File: src/rtl/dso_sram_pkg.sv
// Shared definitions for the DSO SRAM arbiter: FSM state encoding,
// default bus widths and the strobe timer width.
package dso_sram_pkg;

    typedef enum logic [1:0] {
        IDLE = 2'd0,
        WR   = 2'd1,
        RD   = 2'd2,
        TURN = 2'd3
    } state_t;

    localparam int DEF_AW = 18;
    localparam int DEF_DW = 16;
    localparam int TW     = 4;

endpackage

File: src/rtl/sram_cyc_timer.sv
// Loadable down-counter that times the SRAM strobe phases; 'last' is high
// while the count sits at zero, i.e. during the final cycle of a phase.
module sram_cyc_timer
    import dso_sram_pkg::*;
(
    input  logic          clk,
    input  logic          rst,
    input  logic          load,
    input  logic [TW-1:0] load_val,
    output logic          last
);

    logic [TW-1:0] count;

    always_ff @(posedge clk or posedge rst) begin
        if (rst) begin
            count <= '0;
        end else if (load) begin
            count <= load_val;
        end else if (count != '0) begin
            count <= count - 1'b1;
        end
    end

    assign last = (count == '0);

endmodule

File: src/rtl/sram_arb.sv
// Arbiter/sequencer for the shared asynchronous SRAM: latches capture writes and
// SPI reads, grants writes first, and drives registered strobes. Optional macro:
// SRAM_ARB_STARVE_EN forces a read grant after STARVE_LIM consecutive write grants.
module sram_arb
    import dso_sram_pkg::*;
#(
    parameter int AW         = DEF_AW,
    parameter int DW         = DEF_DW,
    parameter int WR_CYC     = 1,
    parameter int RD_CYC     = 2,
    parameter int STARVE_LIM = 16
) (
    input  logic          clk,
    input  logic          rst,
    input  logic          wr_req,
    input  logic [AW-1:0] wr_addr,
    input  logic [DW-1:0] wr_data,
    input  logic          rd_req,
    input  logic [AW-1:0] rd_addr,
    output logic [DW-1:0] rd_data,
    output logic          rd_valid,
    output logic          wr_done,
    output logic          ovf,
    input  logic          ovf_clr,
    output logic          busy,
    output logic [AW-1:0] sram_addr,
    output logic [DW-1:0] sram_dout,
    input  logic [DW-1:0] sram_din,
    output logic          sram_doe,
    output logic          sram_nce,
    output logic          sram_noe,
    output logic          sram_nwe
);

    localparam logic [TW-1:0] WR_LOAD = TW'(WR_CYC - 1);
    localparam logic [TW-1:0] RD_LOAD = TW'(RD_CYC - 1);

    state_t        state;
    logic          wr_pend;
    logic          rd_pend;
    logic [AW-1:0] wr_addr_q;
    logic [DW-1:0] wr_data_q;
    logic [AW-1:0] rd_addr_q;
    logic          wr_grant;
    logic          rd_grant;
    logic          force_rd;
    logic          ovf_set;
    logic          tmr_last;

    assign wr_grant = (state == IDLE) && wr_pend && !force_rd;
    assign rd_grant = (state == IDLE) && rd_pend && (!wr_pend || force_rd);

    // A request landing on a pending flag that is not being granted is lost.
    assign ovf_set = (wr_req && wr_pend && !wr_grant) ||
                     (rd_req && rd_pend && !rd_grant);

    assign busy = (state != IDLE) || wr_pend || rd_pend;

`ifdef SRAM_ARB_STARVE_EN
    logic [4:0] starve_cnt;

    assign force_rd = rd_pend && (starve_cnt >= 5'(STARVE_LIM));

    always_ff @(posedge clk or posedge rst) begin
        if (rst) begin
            starve_cnt <= '0;
        end else if (!rd_pend || rd_grant) begin
            starve_cnt <= '0;
        end else if (wr_grant && (starve_cnt != 5'h1f)) begin
            starve_cnt <= starve_cnt + 5'd1;
        end
    end
`else
    // Strict write priority; STARVE_LIM has no effect in this build.
    assign force_rd = 1'b0 & (STARVE_LIM != 0);
`endif

    always_ff @(posedge clk or posedge rst) begin
        if (rst) begin
            wr_pend   <= 1'b0;
            wr_addr_q <= '0;
            wr_data_q <= '0;
        end else if (wr_req && (!wr_pend || wr_grant)) begin
            wr_pend   <= 1'b1;
            wr_addr_q <= wr_addr;
            wr_data_q <= wr_data;
        end else if (wr_grant) begin
            wr_pend   <= 1'b0;
        end
    end

    always_ff @(posedge clk or posedge rst) begin
        if (rst) begin
            rd_pend   <= 1'b0;
            rd_addr_q <= '0;
        end else if (rd_req && (!rd_pend || rd_grant)) begin
            rd_pend   <= 1'b1;
            rd_addr_q <= rd_addr;
        end else if (rd_grant) begin
            rd_pend   <= 1'b0;
        end
    end

    always_ff @(posedge clk or posedge rst) begin
        if (rst) begin
            ovf <= 1'b0;
        end else if (ovf_clr) begin
            ovf <= 1'b0;
        end else if (ovf_set) begin
            ovf <= 1'b1;
        end
    end

    sram_cyc_timer u_timer (
        .clk      (clk),
        .rst      (rst),
        .load     (wr_grant || rd_grant),
        .load_val (wr_grant ? WR_LOAD : RD_LOAD),
        .last     (tmr_last)
    );

    // Strobes are decoded into flops on each transition so the bus never glitches.
    always_ff @(posedge clk or posedge rst) begin
        if (rst) begin
            state     <= IDLE;
            sram_addr <= '0;
            sram_dout <= '0;
            sram_doe  <= 1'b0;
            sram_nce  <= 1'b1;
            sram_noe  <= 1'b1;
            sram_nwe  <= 1'b1;
            rd_data   <= '0;
            rd_valid  <= 1'b0;
            wr_done   <= 1'b0;
        end else begin
            rd_valid <= 1'b0;
            wr_done  <= 1'b0;
            case (state)
                IDLE: begin
                    if (wr_grant) begin
                        state     <= WR;
                        sram_addr <= wr_addr_q;
                        sram_dout <= wr_data_q;
                        sram_doe  <= 1'b1;
                        sram_nce  <= 1'b0;
                        sram_nwe  <= 1'b0;
                    end else if (rd_grant) begin
                        state     <= RD;
                        sram_addr <= rd_addr_q;
                        sram_nce  <= 1'b0;
                        sram_noe  <= 1'b0;
                    end
                end
                WR: begin
                    if (tmr_last) begin
                        state    <= TURN;
                        sram_doe <= 1'b0;
                        sram_nce <= 1'b1;
                        sram_nwe <= 1'b1;
                        wr_done  <= 1'b1;
                    end
                end
                RD: begin
                    if (tmr_last) begin
                        state    <= TURN;
                        sram_nce <= 1'b1;
                        sram_noe <= 1'b1;
                        rd_data  <= sram_din;
                        rd_valid <= 1'b1;
                    end
                end
                TURN: begin
                    state <= IDLE;
                end
                default: begin
                    state <= IDLE;
                end
            endcase
        end
    end

endmodule

File: config.mk
export PLATFORM = ihp-sg13g2
export DESIGN_NAME = sram_arb
export DESIGN_NICKNAME = d
export VERILOG_FILES = /design/src/rtl/dso_sram_pkg.sv /design/src/rtl/sram_cyc_timer.sv /design/src/rtl/sram_arb.sv
export SDC_FILE = /design/constraint.sdc
export NUM_CORES = 1
export LEC_CHECK = 0
export ABC_AREA = 0
export BUFFER_PORTS_ARGS = -buffer_cell sg13g2_buf_2
export CORE_MARGIN = 20
export CORE_UTILIZATION = 50
export DETAILED_ROUTE_END_ITERATION = 6
export HOLD_SLACK_MARGIN = 0.05
export PLACE_DENSITY = 0.75
export REMOVE_ABC_BUFFERS = 1
export SETUP_SLACK_MARGIN = 0.05
export SLEW_MARGIN = 20
export SYNTH_ARGS = -nofsm -noshare
export SYNTH_HDL_FRONTEND = slang
export SYNTH_HIERARCHICAL = 1
export SYNTH_SLANG_ARGS = --single-unit
File: constraint.sdc
create_clock -name clk -period 8.4 [get_ports clk]
set_input_delay 1.68 -clock clk [delete_from_list [all_inputs] [get_ports clk]]
set_output_delay 1.68 -clock clk [all_outputs]
set_load 0.005 [all_outputs]
File: ihp-sg13g2_excerpts/config.mk
# From ihp-sg13g2/config.mk (excerpt)
# A value set with ?= is a default, which the design's own settings replace.
export DONT_USE_CELLS += \
sg13g2_lgcp_1 \
sg13g2_sighold \
sg13g2_slgcp_1 \
sg13g2_dfrbp_2
export IO_PLACER_V ?= Metal2
export IO_PLACER_H ?= Metal3
export MIN_ROUTING_LAYER    ?= Metal2
export MAX_ROUTING_LAYER    ?= Metal5
File: ihp-sg13g2_excerpts/tech.lef
# From ihp-sg13g2/lef/sg13g2_tech.lef (excerpt)
LAYER Metal2
  TYPE ROUTING ;
  DIRECTION VERTICAL ;
  PITCH 0.48 ;
  WIDTH 0.20 ;
END Metal2
LAYER Metal3
  TYPE ROUTING ;
  DIRECTION HORIZONTAL ;
  PITCH 0.42 ;
  WIDTH 0.20 ;
END Metal3
LAYER Metal4
  TYPE ROUTING ;
  DIRECTION VERTICAL ;
  PITCH 0.48 ;
  WIDTH 0.20 ;
END Metal4
LAYER Metal5
  TYPE ROUTING ;
  DIRECTION HORIZONTAL ;
  PITCH 0.42 ;
  WIDTH 0.20 ;
END Metal5
# From ihp-sg13g2/lef/sg13g2_stdcell.lef (excerpt)
SITE CoreSite
  CLASS CORE ;
  SIZE 0.48 BY 3.78 ;
END CoreSite
File: ihp-sg13g2_excerpts/setRC.tcl
# From ihp-sg13g2/setRC.tcl (excerpt)
# Resistance in kohm and capacitance in pF, per um of wire. Final timing uses extracted values instead.
set_layer_rc -layer Metal2 -resistance 2.53519E-03 -capacitance 1.69121E-04
set_layer_rc -layer Metal3 -resistance 1.54329E-03 -capacitance 1.82832E-04
set_layer_rc -layer Metal4 -resistance 6.31424E-04 -capacitance 1.66454E-04
set_layer_rc -layer Metal5 -resistance 6.84051E-04 -capacitance 8.57431E-05
set_wire_rc -signal -resistance 2.07259E-03 -capacitance 1.73072E-04
set_wire_rc -clock -resistance 2.48603E-03 -capacitance 1.44812E-04
File: ihp-sg13g2_excerpts/cells.lib
/* Parts of the Liberty data used for synthesis and timing (excerpt, values as in the source).
   Cells: for some kinds of gate, the type with the most instances after synthesis of run 1. It also
   covers part of the worst setup path after synthesis of run 1. Delay tables are given for some
   arcs of that path. Where several tables fit an arc's edges, the slowest sets its delay; tables
   that set no delay on this path are left out. The other tables are samples, cut to their first
   index points. Other cells, attributes and tables are omitted. */
/* ihp-sg13g2/lib/sg13g2_stdcell_typ_1p20V_25C.lib */
library (sg13g2_stdcell_typ_1p20V_25C) {
  delay_model : table_lookup;
  capacitive_load_unit (1,pf);
  leakage_power_unit : "1pW";
  time_unit : "1ns";
  voltage_unit : "1V";
  input_threshold_pct_fall : 50;
  input_threshold_pct_rise : 50;
  nom_temperature : 25;
  nom_voltage : 1.2;
  output_threshold_pct_fall : 50;
  output_threshold_pct_rise : 50;
  slew_lower_threshold_pct_fall : 20;
  slew_lower_threshold_pct_rise : 20;
  slew_upper_threshold_pct_fall : 80;
  slew_upper_threshold_pct_rise : 80;
  operating_conditions (sg13g2_stdcell_typ_1p20V_25C) {
    process : 1;
    temperature : 25;
    voltage : 1.2;
  }
  lu_table_template (TIMING_DELAY_7x7ds1) {
    variable_1 : input_net_transition;
    variable_2 : total_output_net_capacitance;
  }
  power_lut_template (passive_POWER_7x1ds1) {
    variable_1 : input_transition_time;
  }
  cell (sg13g2_a21oi_1) {
    area : 9.072;
    cell_leakage_power : 114.477;
    pin (Y) {
      direction : "output";
      function : "!((A1*A2)+B1)";
    }
    pin (A1) {
      direction : "input";
      capacitance : 0.00301392;
    }
    pin (A2) {
      direction : "input";
      capacitance : 0.00304949;
    }
    pin (B1) {
      direction : "input";
      capacitance : 0.00287829;
    }
  }
  cell (sg13g2_buf_8) {
    area : 23.5872;
    pin (X) {
      direction : "output";
      function : "A";
      timing () {
        related_pin : "A";
        timing_sense : positive_unate;
        timing_type : combinational;
        cell_rise (TIMING_DELAY_7x7ds1) {
          index_1 ("0.0186, 0.0966, 0.174, 0.3294, 0.6408, 1.263, 2.5074");
          index_2 ("0.001, 0.1872, 0.312, 0.5184, 0.864, 1.44, 2.4");
          values ( \
            "0.0558704, 0.128711, 0.172578, 0.244419, 0.365035, 0.565099, 0.898737", \
            "0.0936785, 0.167695, 0.211413, 0.283443, 0.403843, 0.604508, 0.938082", \
            "0.118276, 0.194256, 0.23788, 0.309986, 0.430223, 0.630608, 0.964049", \
            "0.153844, 0.234287, 0.277558, 0.348997, 0.468887, 0.668695, 1.00243", \
            "0.202884, 0.292883, 0.335451, 0.406911, 0.526009, 0.725633, 1.05896", \
            "0.269509, 0.377137, 0.419155, 0.489546, 0.608051, 0.806617, 1.13888", \
            "0.359444, 0.487487, 0.536873, 0.606497, 0.725066, 0.923544, 1.25452" \
          );
        }
      }
    }
    pin (A) {
      direction : "input";
      capacitance : 0.00856578;
    }
  }
  cell (sg13g2_dfrbpq_1) {
    area : 48.9888;
    cell_leakage_power : 510.516;
    pin (Q) {
      direction : "output";
      function : "IQ";
    }
    pin (CLK) {
      direction : "input";
      capacitance : 0.00276968;
      internal_power () {
        rise_power (passive_POWER_7x1ds1) {
          index_1 ("0.0186, 0.0966");
          values ( \
            "0.0110468, 0.0106605" \
          );
        }
      }
    }
    pin (D) {
      direction : "input";
      capacitance : 0.00141962;
    }
    pin (RESET_B) {
      direction : "input";
      capacitance : 0.00508666;
    }
    ff (IQ,IQN) {
      clear : "RESET_B'";
      clocked_on : "CLK";
      next_state : "D";
    }
  }
  cell (sg13g2_mux2_1) {
    area : 18.144;
    cell_leakage_power : 246.339;
    pin (X) {
      direction : "output";
      function : "(!S*A0)+(S*A1)";
      timing () {
        related_pin : "S";
        timing_sense : negative_unate;
        timing_type : combinational;
        when : "(A0 * !A1)";
        cell_fall (TIMING_DELAY_7x7ds1) {
          index_1 ("0.0186, 0.0966, 0.174, 0.3294, 0.6408, 1.263, 2.5074");
          index_2 ("0.001, 0.0234, 0.039, 0.0648, 0.108, 0.18, 0.3");
          values ( \
            "0.138607, 0.204684, 0.240811, 0.299048, 0.395457, 0.555442, 0.821987", \
            "0.171992, 0.237997, 0.274246, 0.332492, 0.428918, 0.58914, 0.855724", \
            "0.193266, 0.259153, 0.295551, 0.353757, 0.450214, 0.610351, 0.876965", \
            "0.223782, 0.289763, 0.326061, 0.384371, 0.480781, 0.640974, 0.90745", \
            "0.268417, 0.334422, 0.370815, 0.429111, 0.525507, 0.685743, 0.952196", \
            "0.330238, 0.396961, 0.433315, 0.491585, 0.588106, 0.748273, 1.01484", \
            "0.412935, 0.481315, 0.517845, 0.576458, 0.672935, 0.833431, 1.0999" \
          );
        }
      }
    }
    pin (A0) {
      direction : "input";
      capacitance : 0.00278055;
    }
    pin (A1) {
      direction : "input";
      capacitance : 0.00288461;
    }
    pin (S) {
      direction : "input";
      capacitance : 0.00505031;
    }
  }
  cell (sg13g2_nand2b_1) {
    area : 9.072;
    cell_leakage_power : 128.618;
    pin (Y) {
      direction : "output";
      function : "!(!A_N*B)";
    }
    pin (A_N) {
      direction : "input";
      capacitance : 0.00224218;
    }
    pin (B) {
      direction : "input";
      capacitance : 0.00302537;
    }
  }
  cell (sg13g2_o21ai_1) {
    area : 9.072;
    cell_leakage_power : 126.64;
    pin (Y) {
      direction : "output";
      function : "!((A1+A2)*B1)";
    }
    pin (A1) {
      direction : "input";
      capacitance : 0.00337155;
    }
    pin (A2) {
      direction : "input";
      capacitance : 0.0033406;
    }
    pin (B1) {
      direction : "input";
      capacitance : 0.00320963;
    }
  }
}
# Use of the excerpt's cells after synthesis of run 1
synth_cell_usage:
  columns: ["cell_type", "n", "area_um2"]
  rows:
  - ["dfrbpq_1", 117, 5731.7]
  - ["mux2_1", 82, 1487.8]
  - ["o21ai_1", 44, 399.2]
  - ["a21oi_1", 21, 190.5]
  - ["nand2b_1", 20, 181.4]
  - ["buf_8", 3, 70.8]
  - ["types not in the excerpt (24)", 90, 1055.9]
  - ["total", 377, 9117.3]

# Worst setup path after synthesis of run 1, arc by arc
# No wires, ideal clock.
synth_launch:
  path_kind: "input to register"
  port_arrival_ns: 1.6800
synth_path_arcs:
  columns: ["cell_type", "arc", "edge_in_out", "input_transition_ns", "output_load_pF", "cell_delay_ns", "t_out_ns"]
  rows:
  - ["o21ai_1", "B1->Y", "fall->rise", 0.0000, 0.0039, 0.0299, 1.7099]
  - ["buf_4", "A->X", "rise->rise", 0.0768, 0.0495, 0.1420, 1.8519]
  - ["buf_8", "A->X", "rise->rise", 0.0666, 0.0510, 0.0989, 1.9507]
  - ["mux2_1", "S->X", "rise->fall", 0.0404, 0.0014, 0.1492, 2.0999]
synth_capture:
  arrival_ns: 2.0999
  required_ns: 8.2783
  slack_ns: 6.1784

==> flow_summary.ini, run 1 <==
[drt]
detail-route-antenna-nets = 0
drt_iter0_markers = 175
via_count = 3459
via_per_inst = 5.85
drc_errors = 0
routedWlPerCell_um = 29.2
first_pass_iters = 4
finalWirelength_mm = 17.2

[power_and_ir_drop]
p_clk_share_pct = 21.3
power.internal_mw = 1.67
ir_drop_v = 0.00337
power_switching_mw = 0.452
p_sw_share_pct = 21.3
pwr-share-seq_pct = 56.4
comb_power_share_pct = 22.2
leakagePower_nw = 502
power_mw = 2.12
p_per_area_nw_per_um2 = 191

[cts]
ctsLongestPathBuffers = 3
path_clk_slew_ns = 0.03
cts_tree = built
cts_resized = 0
hold_buffers = 0
clk-insertion-delay-late_ns = 0.42
postCtsSetupBuffers = 0
clock_sinks = 117
htree_levels = 5
cts_buffers = 49
root_buffer = buf_4

[yosys]
yosys.area.top_type_share_pct = 62.9
synth-seq-area-share_pct = 62.9
synth.distinct_cells = 30
syn_area_per_cell_sq_um = 24.2
synthFlopType = dfrbpq_1
synth_most_common_cell = dfrbpq_1
syn_inst = 377
synth_area_leaders = dfrbpq_1 (63%), mux2_1 (16%), o21ai_1 (4.4%)
synth_top_cell_by_area = dfrbpq_1
syn_area_sq_um = 9120
synth_seq_cells = 117
synth_warnings = 4
synthTopCellsByCount = dfrbpq_1 (117), mux2_1 (82), o21ai_1 (44)

[die]
start_util_pct = 51.3
dieArea_sq_um = 30600
num_rows = 35
die_w_um = 175
taps = 0
core_area_sq_um = 17800
chipHeight_um = 175
num_io_pins = 131

[place]
dpl_worst_slack_ns = 5.38
dp_hpwl_mm = 13.4
place_congestion = 0.540
place_area_sq_um = 10200
place.port_buffers = 130
placed_cells = 531

[grt]
antenna_found_initial = 0
grt_overflow = 0
grt_pass1_wl_mm = 26.3
grt_max_degree = 17
grt_pass1_vias = 3764
grt_util_all_layers_pct = 7.59

[critical_path]
crit_type = primary input to asynchronous set/reset pin
cp_slowest_stage_delay_ns = 0.25
critical_path.cell_chain = buf_2 > inv_1 > buf_1 > buf_1 > buf_1 > buf_1
crit_fanout = 8
cp_top_family = buffers and inverters
timing.critical_path.buf_inv = 6
crit_arrival_ns = 2.82
endpoint_kind = asynchronous set/reset pin
crit_top_cell = buf_1
crit_slowest_cell = buf_1
critPathLaunchType = primary input
cp.required_ns = 8.64

[sta]
hold_slack_ns = 0.290
fmax_mhz = 386
fin_ws_ns = 5.81
slew_headroom_pct = 82.2
fin_worst_skew_ns = 0.00833
final.setup.tns_ns = 0
drv_fanout = 1
period_share_pct = 30.8
rsz0062_at_grt = false
tightestPinTransition_ns = 0.447
period_minus_slack_ns = 2.59
hold_viol_final = 0
setup_viol = 0
final-max-slew-violation-count = 0

[final_layout]
final_area_sq_um = 11100
nNetsFinal = 655
fin_cells = 591
final_layout_size_suffix_gt1_share_pct = 32.3
antenna_cells = 0
area_delta_synth_final_pct = 21.7
final_util_pct = 62.4

[run_status]
violations = fanout limit
outcome = finished with violations

[job]
maxCapViolCount = 0

[worst_hold_path]
holdCritPathClass = register to register
routing by layer:
layer	wire length [um]	up-vias	share of wire, %	GRT usage (%)
Metal1	-	1825	-	-
Metal2	9820	1581	57	20.0
Metal3	7140	53	41	11.4
Metal4	278	0	1.6	0
Metal5	0	-	0	0
flip-flops by register name, summed over array words and instances, names as in the netlist, 2 cells and up:
name and cells:
wr_data_q 16, rd_data 16, sram_dout 16, sram_addr 18, rd_addr_q 18, wr_addr_q 18
state 2, u_timer/count 4
cell type report:
| cell class | instances | area (sq um) |
|---|---|---|
| clock buffer | 49 | 856 |
| clock inverter | 11 | 59.9 |
| sequential | 117 | 5730 |
| timing repair buffer | 177 | 1520 |
| inverter | 13 | 72.6 |
| tie | 3 | 21.8 |
| multi-input combinational | 221 | 2830 |
| fill | 858 | 6690 |
final timing paths:
path | start | end | slack [ns] | depth (start not counted)
min in group asynchronous | rst | u_timer/count[2]$_DFFE_PP0P_ | 1.56 | 2
max in group clk | rd_pend$_DFFE_PP0P_ | busy | 5.83 | 3
min reg2reg | sram_noe$_DFFE_PP1P_ | sram_noe$_DFFE_PP1P_ | 0.29 | 2
max | rst | rd_addr_q[1]$_DFFE_PP0P_ | 5.81 | 6
max reg2reg | u_timer/count[2]$_DFFE_PP0P_ | rd_data[2]$_DFFE_PP0P_ | 6.79 | 7
min | sram_noe$_DFFE_PP1P_ | sram_noe$_DFFE_PP1P_ | 0.29 | 2
cell usage in the layout, fill, tap and decap left out, types with 3 or more instances in the layout:
| cell | Yosys | routed |
|---|---|---|
| inv_1 | 12 | 23 |
| tielo | 1 | 3 |
| nor2b_1 | 4 | 4 |
| nand3_1 | 19 | 19 |
| nand2b_1 | 20 | 20 |
| nor3_1 | 3 | 3 |
| dfrbpq_1 | 117 | 117 |
| mux2_1 | 82 | 82 |
| buf_1 | 4 | 47 |
| nor2_2 | 3 | 3 |
| buf_8 | 3 | 16 |
| a21o_1 | 3 | 3 |
| a21oi_1 | 21 | 21 |
| mux2_2 | 4 | 4 |
| o21ai_1 | 44 | 44 |
| buf_4 | 6 | 33 |
| nand2_1 | 5 | 5 |
| buf_2 | 7 | 130 |
cell families (layout without fill, tap and decap cells):
logic type | after synthesis | count (layout) | share of synthesized area (%)
AND/OR/NAND/NOR | 64 | 64 | 6.55
multiplexers | 86 | 86 | 17.2
buffers and inverters | 38 | 250 | 6.03
AO/OA/AOI/OAI | 70 | 70 | 7.12
XOR/XNOR | 1 | 1 | 0.159
flip-flops | 117 | 117 | 62.9
other | 1 | 3 | 0.0796
worst register-to-register path: stages (launching register included):
cell	delay, ns
dfrbpq_1	0.21
nor3_1	0.15
nor2b_1	0.18
nor2b_1	0.16
nand2_1	0.20
buf_1	0.20
buf_1	0.21
mux2_1	0.18
power groups by stage:
| stage | clock (mW) | combinational [mW] | sequential, mW |
|---|---|---|---|
| floorplan | 0 | 0.288 | 1.19 |
| global placement | 0 | 0.463 | 1.20 |
| detailed placement | 0 | 0.476 | 1.20 |
| CTS | 0.456 | 0.478 | 1.20 |
| global route | 0.484 | 0.521 | 1.22 |
| finish | 0.452 | 0.471 | 1.20 |
(Power assumes the default switching activity.)
==> inputs of run 2 (changes only) <==
--- a/config.mk
+++ b/config.mk
@@ -5,10 +5,10 @@
 export SDC_FILE = /design/constraint.sdc
 export NUM_CORES = 1
 export LEC_CHECK = 0
-export ABC_AREA = 0
+export ABC_AREA = 1
 export BUFFER_PORTS_ARGS = -buffer_cell sg13g2_buf_2
 export CORE_MARGIN = 20
-export CORE_UTILIZATION = 50
+export CORE_UTILIZATION = 48
 export DETAILED_ROUTE_END_ITERATION = 6
 export HOLD_SLACK_MARGIN = 0.05
 export PLACE_DENSITY = 0.75
==> constraint.sdc (replaced) <==
create_clock -name clk -period 2.3 [get_ports clk]
set_input_delay 0.46 -clock clk [delete_from_list [all_inputs] [get_ports clk]]
set_output_delay 0.46 -clock clk [all_outputs]
set_load 0.005 [all_outputs]
==> flow_summary.ini, run 2 <==
[grt]
grt_pass1_wl_mm = 28.3
grt_overflow = 0
grt_util_all_layers_pct = 7.98
grt_max_degree = 17
antenna_found_initial = 0
grt_pass1_vias = 4216

[cts]
cts_tree = built
clk-insertion-delay-late_ns = 0.41
ctsLongestPathBuffers = 3
hold_buffers = 0
root_buffer = buf_4
path_clk_slew_ns = 0.04
postCtsSetupBuffers = 0
clock_sinks = 117
cts_buffers = 49
cts_resized = 0
htree_levels = 5

[power_and_ir_drop]
ir_drop_v = 0.00772
p_per_area_nw_per_um2 = 689
leakagePower_nw = 496

[yosys]
synthFlopType = dfrbpq_1
synth.distinct_cells = 22
synth_area_leaders = dfrbpq_1 (64%), nand2_1 (13%), o21ai_1 (5.5%)
synth_warnings = 4
synth_top_cell_by_area = dfrbpq_1
synthTopCellsByCount = nand2_1 (160), dfrbpq_1 (117), o21ai_1 (55)
synth-seq-area-share_pct = 63.7
synth_seq_cells = 117
syn_area_sq_um = 9000
yosys.area.top_type_share_pct = 63.7
syn_area_per_cell_sq_um = 17.7
synth_most_common_cell = nand2_1
syn_inst = 508

[sta]
rsz0062_at_grt = false
fin_worst_skew_ns = 0.00734
fmax_mhz = 614
hold_viol_final = 0
final-max-slew-violation-count = 0
setup_viol = 0
fin_ws_ns = 0.672
period_share_pct = 70.8
period_minus_slack_ns = 1.63
drv_fanout = 1
slew_headroom_pct = 84.2
tightestPinTransition_ns = 0.397

[drt]
routedWlPerCell_um = 25.2
finalWirelength_mm = 18.4
first_pass_iters = 4
via_per_inst = 5.42
detail-route-antenna-nets = 0
via_count = 3952
drc_errors = 0
drt_iter0_markers = 118

[die]
chipHeight_um = 177
num_rows = 35
taps = 0
start_util_pct = 49.9
die_w_um = 177
num_io_pins = 131
core_area_sq_um = 18000
dieArea_sq_um = 31300

[place]
place_congestion = 0.560
dpl_worst_slack_ns = 0.819
dp_hpwl_mm = 14.3
place.port_buffers = 130

[run_status]
violations = fanout limit
outcome = finished with violations

[final_layout]
nNetsFinal = 793
fillCellCount = 940
area_delta_synth_final_pct = 24.9
most-common-layout-cells = nand2_1 (160), buf_2 (134), dfrbpq_1 (117)
reg_top3 = rd_addr_q: 18 flops, sram_addr: 18 flops, wr_addr_q: 18 flops
multi_input_area_sq_um = 2720
antenna_cells = 0
final_layout_size_suffix_gt1_share_pct = 25.9
final_util_pct = 62.4
area.sequential_sq_um = 5730
final_common_cell = nand2_1

[critical_path]
rrSetupSlack_ns = 0.79
cp.required_ns = 1.84
critPathLaunchType = register
r2r_end = rd_data[7]$_DFFE_PP0P_
crit_fanout = 7
crit_type = register to primary output
r2r-start = u_timer/count[0]$_DFFE_PP0P_
ff2ff_path_depth = 6
critPathCapture = busy
crit_arrival_ns = 1.17
timing.critical_path.from = state[0]$_DFFE_PP0P_
endpoint_kind = primary output

[job]
maxCapViolCount = 0

[worst_hold_path]
holdCritPathClass = primary input to register
run 2: changes by cell type in the layout (fill, tap and decap cells not counted), moves of 4 or more:
cell     delta
nand2_1   +155
mux2_1     -66
inv_1      +39
nand3_1    +26
a21oi_1    -18
o21ai_1    +11
buf_2       +4
mux2_2      -4
run 2: cells by family (layout without fill, tap and decap cells):
group | after synthesis | after routing | synth area share (%)
AOI/OAI and AO/OA | 59 | 59 | 5.96
DFF | 117 | 117 | 63.7
other | 1 | 3 | 0.0806
and+or+nand+nor | 235 | 235 | 20.5
muxes | 16 | 16 | 3.22
buffers and inverters | 77 | 296 | 6.09
xor gates and xnor gates | 3 | 3 | 0.484
run 2: final cells by class:
| class | count | area share (%) |
|---|---|---|
| sequential | 117 | 51.0 |
| inverter | 52 | 2.53 |
| timing repair buffer | 184 | 14.0 |
| clock inverter | 11 | 0.532 |
| tie | 3 | 0.194 |
| multi-input combinational | 313 | 24.1 |
| clock buffer | 49 | 7.61 |
run 2: per-stage QoR:
step / instance area (sq um) / std cells / total power [mW] / hold slack, ns / setup TNS, ns
global placement: 10300 / 669 / 6.05 / 0.273 / 0
floorplan: 8750 / 485 / 5.33 / 0.263 / -34.64
finish: 11200 / 729 / 7.76 / 0.153 / 0
CTS: 11200 / 729 / 7.80 / 0.130 / 0
global route: 11200 / 729 / 8.19 / 0.113 / 0
detailed placement: 10300 / 669 / 6.14 / 0.276 / 0
run 2: where the power goes:
part	switching, mW	total [mW]	internal (mW)
registers	0.257	4.27	4.01
logic	1.05	1.84	0.793
clock network	0.599	1.64	1.04
total	1.91	7.76	5.85
run 2: worst min path at each step:
| stage | startpoint | end | cells after the start | slack, ns |
|---|---|---|---|---|
| finish | ovf_clr | ovf$_DFFE_PP0P_ | 2 | 0.15 |
| global route | ovf_clr | ovf$_DFFE_PP0P_ | 2 | 0.11 |
| CTS | ovf_clr | ovf$_DFFE_PP0P_ | 2 | 0.13 |
| detailed placement | rd_addr_q[3]$_DFFE_PP0P_ | rd_addr_q[3]$_DFFE_PP0P_ | 2 | 0.28 |
| global placement | rd_addr_q[10]$_DFFE_PP0P_ | rd_addr_q[10]$_DFFE_PP0P_ | 2 | 0.27 |
| floorplan | rd_addr_q[0]$_DFFE_PP0P_ | rd_addr_q[0]$_DFFE_PP0P_ | 2 | 0.26 |
run 2: critical path: stages (launching register included):
cell      delay (ns)
dfrbpq_1        0.23
nor2_2          0.15
nand3b_1        0.23
buf_2           0.14
run 2: routing by layer:
layer   routed length (um)  vias to the layer above  part of all wire, %  GRT usage (%)
Metal1                   -                     2128                    -              -
Metal2                9710                     1768                   53           19.9
Metal3                8390                       56                   46           12.8
Metal4                 254                        0                  1.4              0
Metal5                   0                        -                    0              0
==> inputs of run 3 (changes only) <==
--- a/config.mk
+++ b/config.mk
@@ -5,10 +5,10 @@
 export SDC_FILE = /design/constraint.sdc
 export NUM_CORES = 1
 export LEC_CHECK = 0
-export ABC_AREA = 1
+export ABC_AREA = 0
 export BUFFER_PORTS_ARGS = -buffer_cell sg13g2_buf_2
 export CORE_MARGIN = 20
-export CORE_UTILIZATION = 48
+export CORE_UTILIZATION = 50
 export DETAILED_ROUTE_END_ITERATION = 6
 export HOLD_SLACK_MARGIN = 0.05
 export PLACE_DENSITY = 0.75
==> constraint.sdc (replaced) <==
create_clock -name clk -period 1.6 [get_ports clk]
set_input_delay 0.32 -clock clk [delete_from_list [all_inputs] [get_ports clk]]
set_output_delay 0.32 -clock clk [all_outputs]
set_load 0.005 [all_outputs]
==> flow_summary.ini, run 3 (synthesis gave the netlist of run 1 again) <==
[run_status]
violations = fanout limit
outcome = finished with violations

[place]
place_congestion = 0.536
dp_hpwl_mm = 13.4
place.port_buffers = 130

[cts]
postCtsSetupBuffers = 0
path_clk_slew_ns = 0.04
ctsLongestPathBuffers = 3
root_buffer = buf_4
cts_tree = built
clk-insertion-delay-late_ns = 0.42
clock_sinks = 117
htree_levels = 5
cts_resized = 0
cts_buffers = 49
hold_buffers = 0

[drt]
first_pass_iters = 4
via_per_inst = 5.76
detail-route-antenna-nets = 0
via_count = 3497
drt_iter0_markers = 171
wl_metal2_mm = 9.87
metal4_length_um = 128
wl_metal3_mm = 7.38
drc_errors = 0
routedWlPerCell_um = 28.6
finalWirelength_mm = 17.4

[sta]
tightestPinTransition_ns = 0.257
fmax_mhz = 737
hold_viol_final = 0
fin_worst_skew_ns = 0.00731
final-max-slew-violation-count = 0
period_share_pct = 84.8
rsz0062_at_grt = false
drv_fanout = 1
setup_viol = 0
period_minus_slack_ns = 1.36
slew_headroom_pct = 89.8
hold_slack_ns = 0.0801

[critical_path]
r2r-start = u_timer/count[2]$_DFFE_PP0P_
r2r_end = rd_data[8]$_DFFE_PP0P_
cp.required_ns = 1.90
endpoint_kind = register
ff2ff_path_depth = 6
critPathLaunchType = register
crit_fanout = 8
crit_arrival_ns = 1.66
crit_type = register to register
rrSetupSlack_ns = 0.24

[worst_hold_path]
holdCritPathClass = primary input to register
hold_start = rd_req
hold_depth = 2
min_to = rd_pend$_DFFE_PP0P_

[die]
die_w_um = 175
chipHeight_um = 175
taps = 0
core_area_sq_um = 17800
start_util_pct = 51.3
num_io_pins = 131
dieArea_sq_um = 30600
num_rows = 35

[power_and_ir_drop]
comb_power_share_pct = 22.2
power_switching_mw = 2.37
pwr-share-seq_pct = 56.3
ir_drop_v = 0.0118
p_sw_share_pct = 21.3
leakagePower_nw = 490
power.internal_mw = 8.76
p_per_area_nw_per_um2 = 992
p_clk_share_pct = 21.4

[final_layout]
final_common_cell = buf_2
area_delta_synth_final_pct = 23.1
antenna_cells = 0
fillCellCount = 880
nNetsFinal = 671
final_util_pct = 63.1
reg_top3 = rd_addr_q: 18 flops, sram_addr: 18 flops, wr_addr_q: 18 flops
final_layout_size_suffix_gt1_share_pct = 32.6
most-common-layout-cells = buf_2 (137), dfrbpq_1 (117), mux2_1 (82)

[grt]
grt_util_all_layers_pct = 7.66
grt_max_degree = 17
grt_pass1_vias = 3809
antenna_found_initial = 0
grt_overflow = 0
grt_pass1_wl_mm = 26.5

[job]
maxCapViolCount = 0
run 3: changes by cell type in the layout (fill, tap and decap cells not counted), sizes merged, moves of 4 or more:
cell   change
mux2      +70
o21ai     -11
nand2    -156
inv       -39
nand3     -26
a21oi     +18
nor3       +4
buf        +9
run 3: how the worst max path moves through the flow:
stage | start | to | slack (ns) | depth (start not counted)
floorplan | rst | ovf$_DFFE_PP0P_ | -0.87 | 1
finish | u_timer/count[2]$_DFFE_PP0P_ | rd_data[8]$_DFFE_PP0P_ | 0.24 | 6
detailed placement | u_timer/count[2]$_DFFE_PP0P_ | rd_data[8]$_DFFE_PP0P_ | 0.25 | 6
global route | u_timer/count[2]$_DFFE_PP0P_ | rd_data[8]$_DFFE_PP0P_ | 0.14 | 6
global placement | u_timer/count[2]$_DFFE_PP0P_ | rd_data[4]$_DFFE_PP0P_ | 0.29 | 6
CTS | u_timer/count[2]$_DFFE_PP0P_ | rd_data[8]$_DFFE_PP0P_ | 0.24 | 6
run 3: layout make-up:
| class | count | area, sq um | area share (%) |
|---|---|---|---|
| sequential | 117 | 5730 | 51.1 |
| timing repair buffer | 193 | 1650 | 14.7 |
| inverter | 13 | 72.6 | 0.647 |
| clock buffer | 49 | 856 | 7.63 |
| multi-input combinational | 221 | 2830 | 25.2 |
| clock inverter | 11 | 59.9 | 0.534 |
| tie | 3 | 21.8 | 0.194 |
run 3: critical path: stages (launching register included):
cell	delay [ns]
dfrbpq_1	0.21
nor3_1	0.15
nor2b_1	0.18
nor2b_1	0.15
nand2_1	0.20
buf_2	0.19
mux2_1	0.16
run 3: through the flow:
| stage | TNS, ns | power [mW] | setup slack, ns | instance area (sq um) | cells |
|---|---|---|---|---|---|
| 5_1_grt | 0 | 11.7 | 0.139 | 11200 | 607 |
| 2_1_floorplan | -101.94 | 7.78 | -0.867 | 8650 | 354 |
| 4_1_cts | 0 | 11.2 | 0.243 | 11200 | 607 |
| 6_report | 0 | 11.1 | 0.244 | 11200 | 607 |
| 3_5_place_dp | 0 | 8.83 | 0.246 | 10300 | 547 |
| 3_3_place_gp | 0 | 8.73 | 0.291 | 10300 | 545 |
run 3: per-layer routing:
layer	part of all wire, %	vias to the layer above	track usage [%]
Metal1	-	1873	-
Metal5	0	-	0
Metal4	0.74	0	0
Metal2	57	1588	19.9
Metal3	42	36	11.7
run 3: power groups by stage:
stage               Sequential, mW  Clock (mW)  Combinational (mW)
global placement              6.30           0                2.43
floorplan                     6.26           0                1.51
finish                        6.27        2.38                2.48
detailed placement            6.33           0                2.50
global route                  6.38        2.58                2.72
CTS                           6.30        2.41                2.52
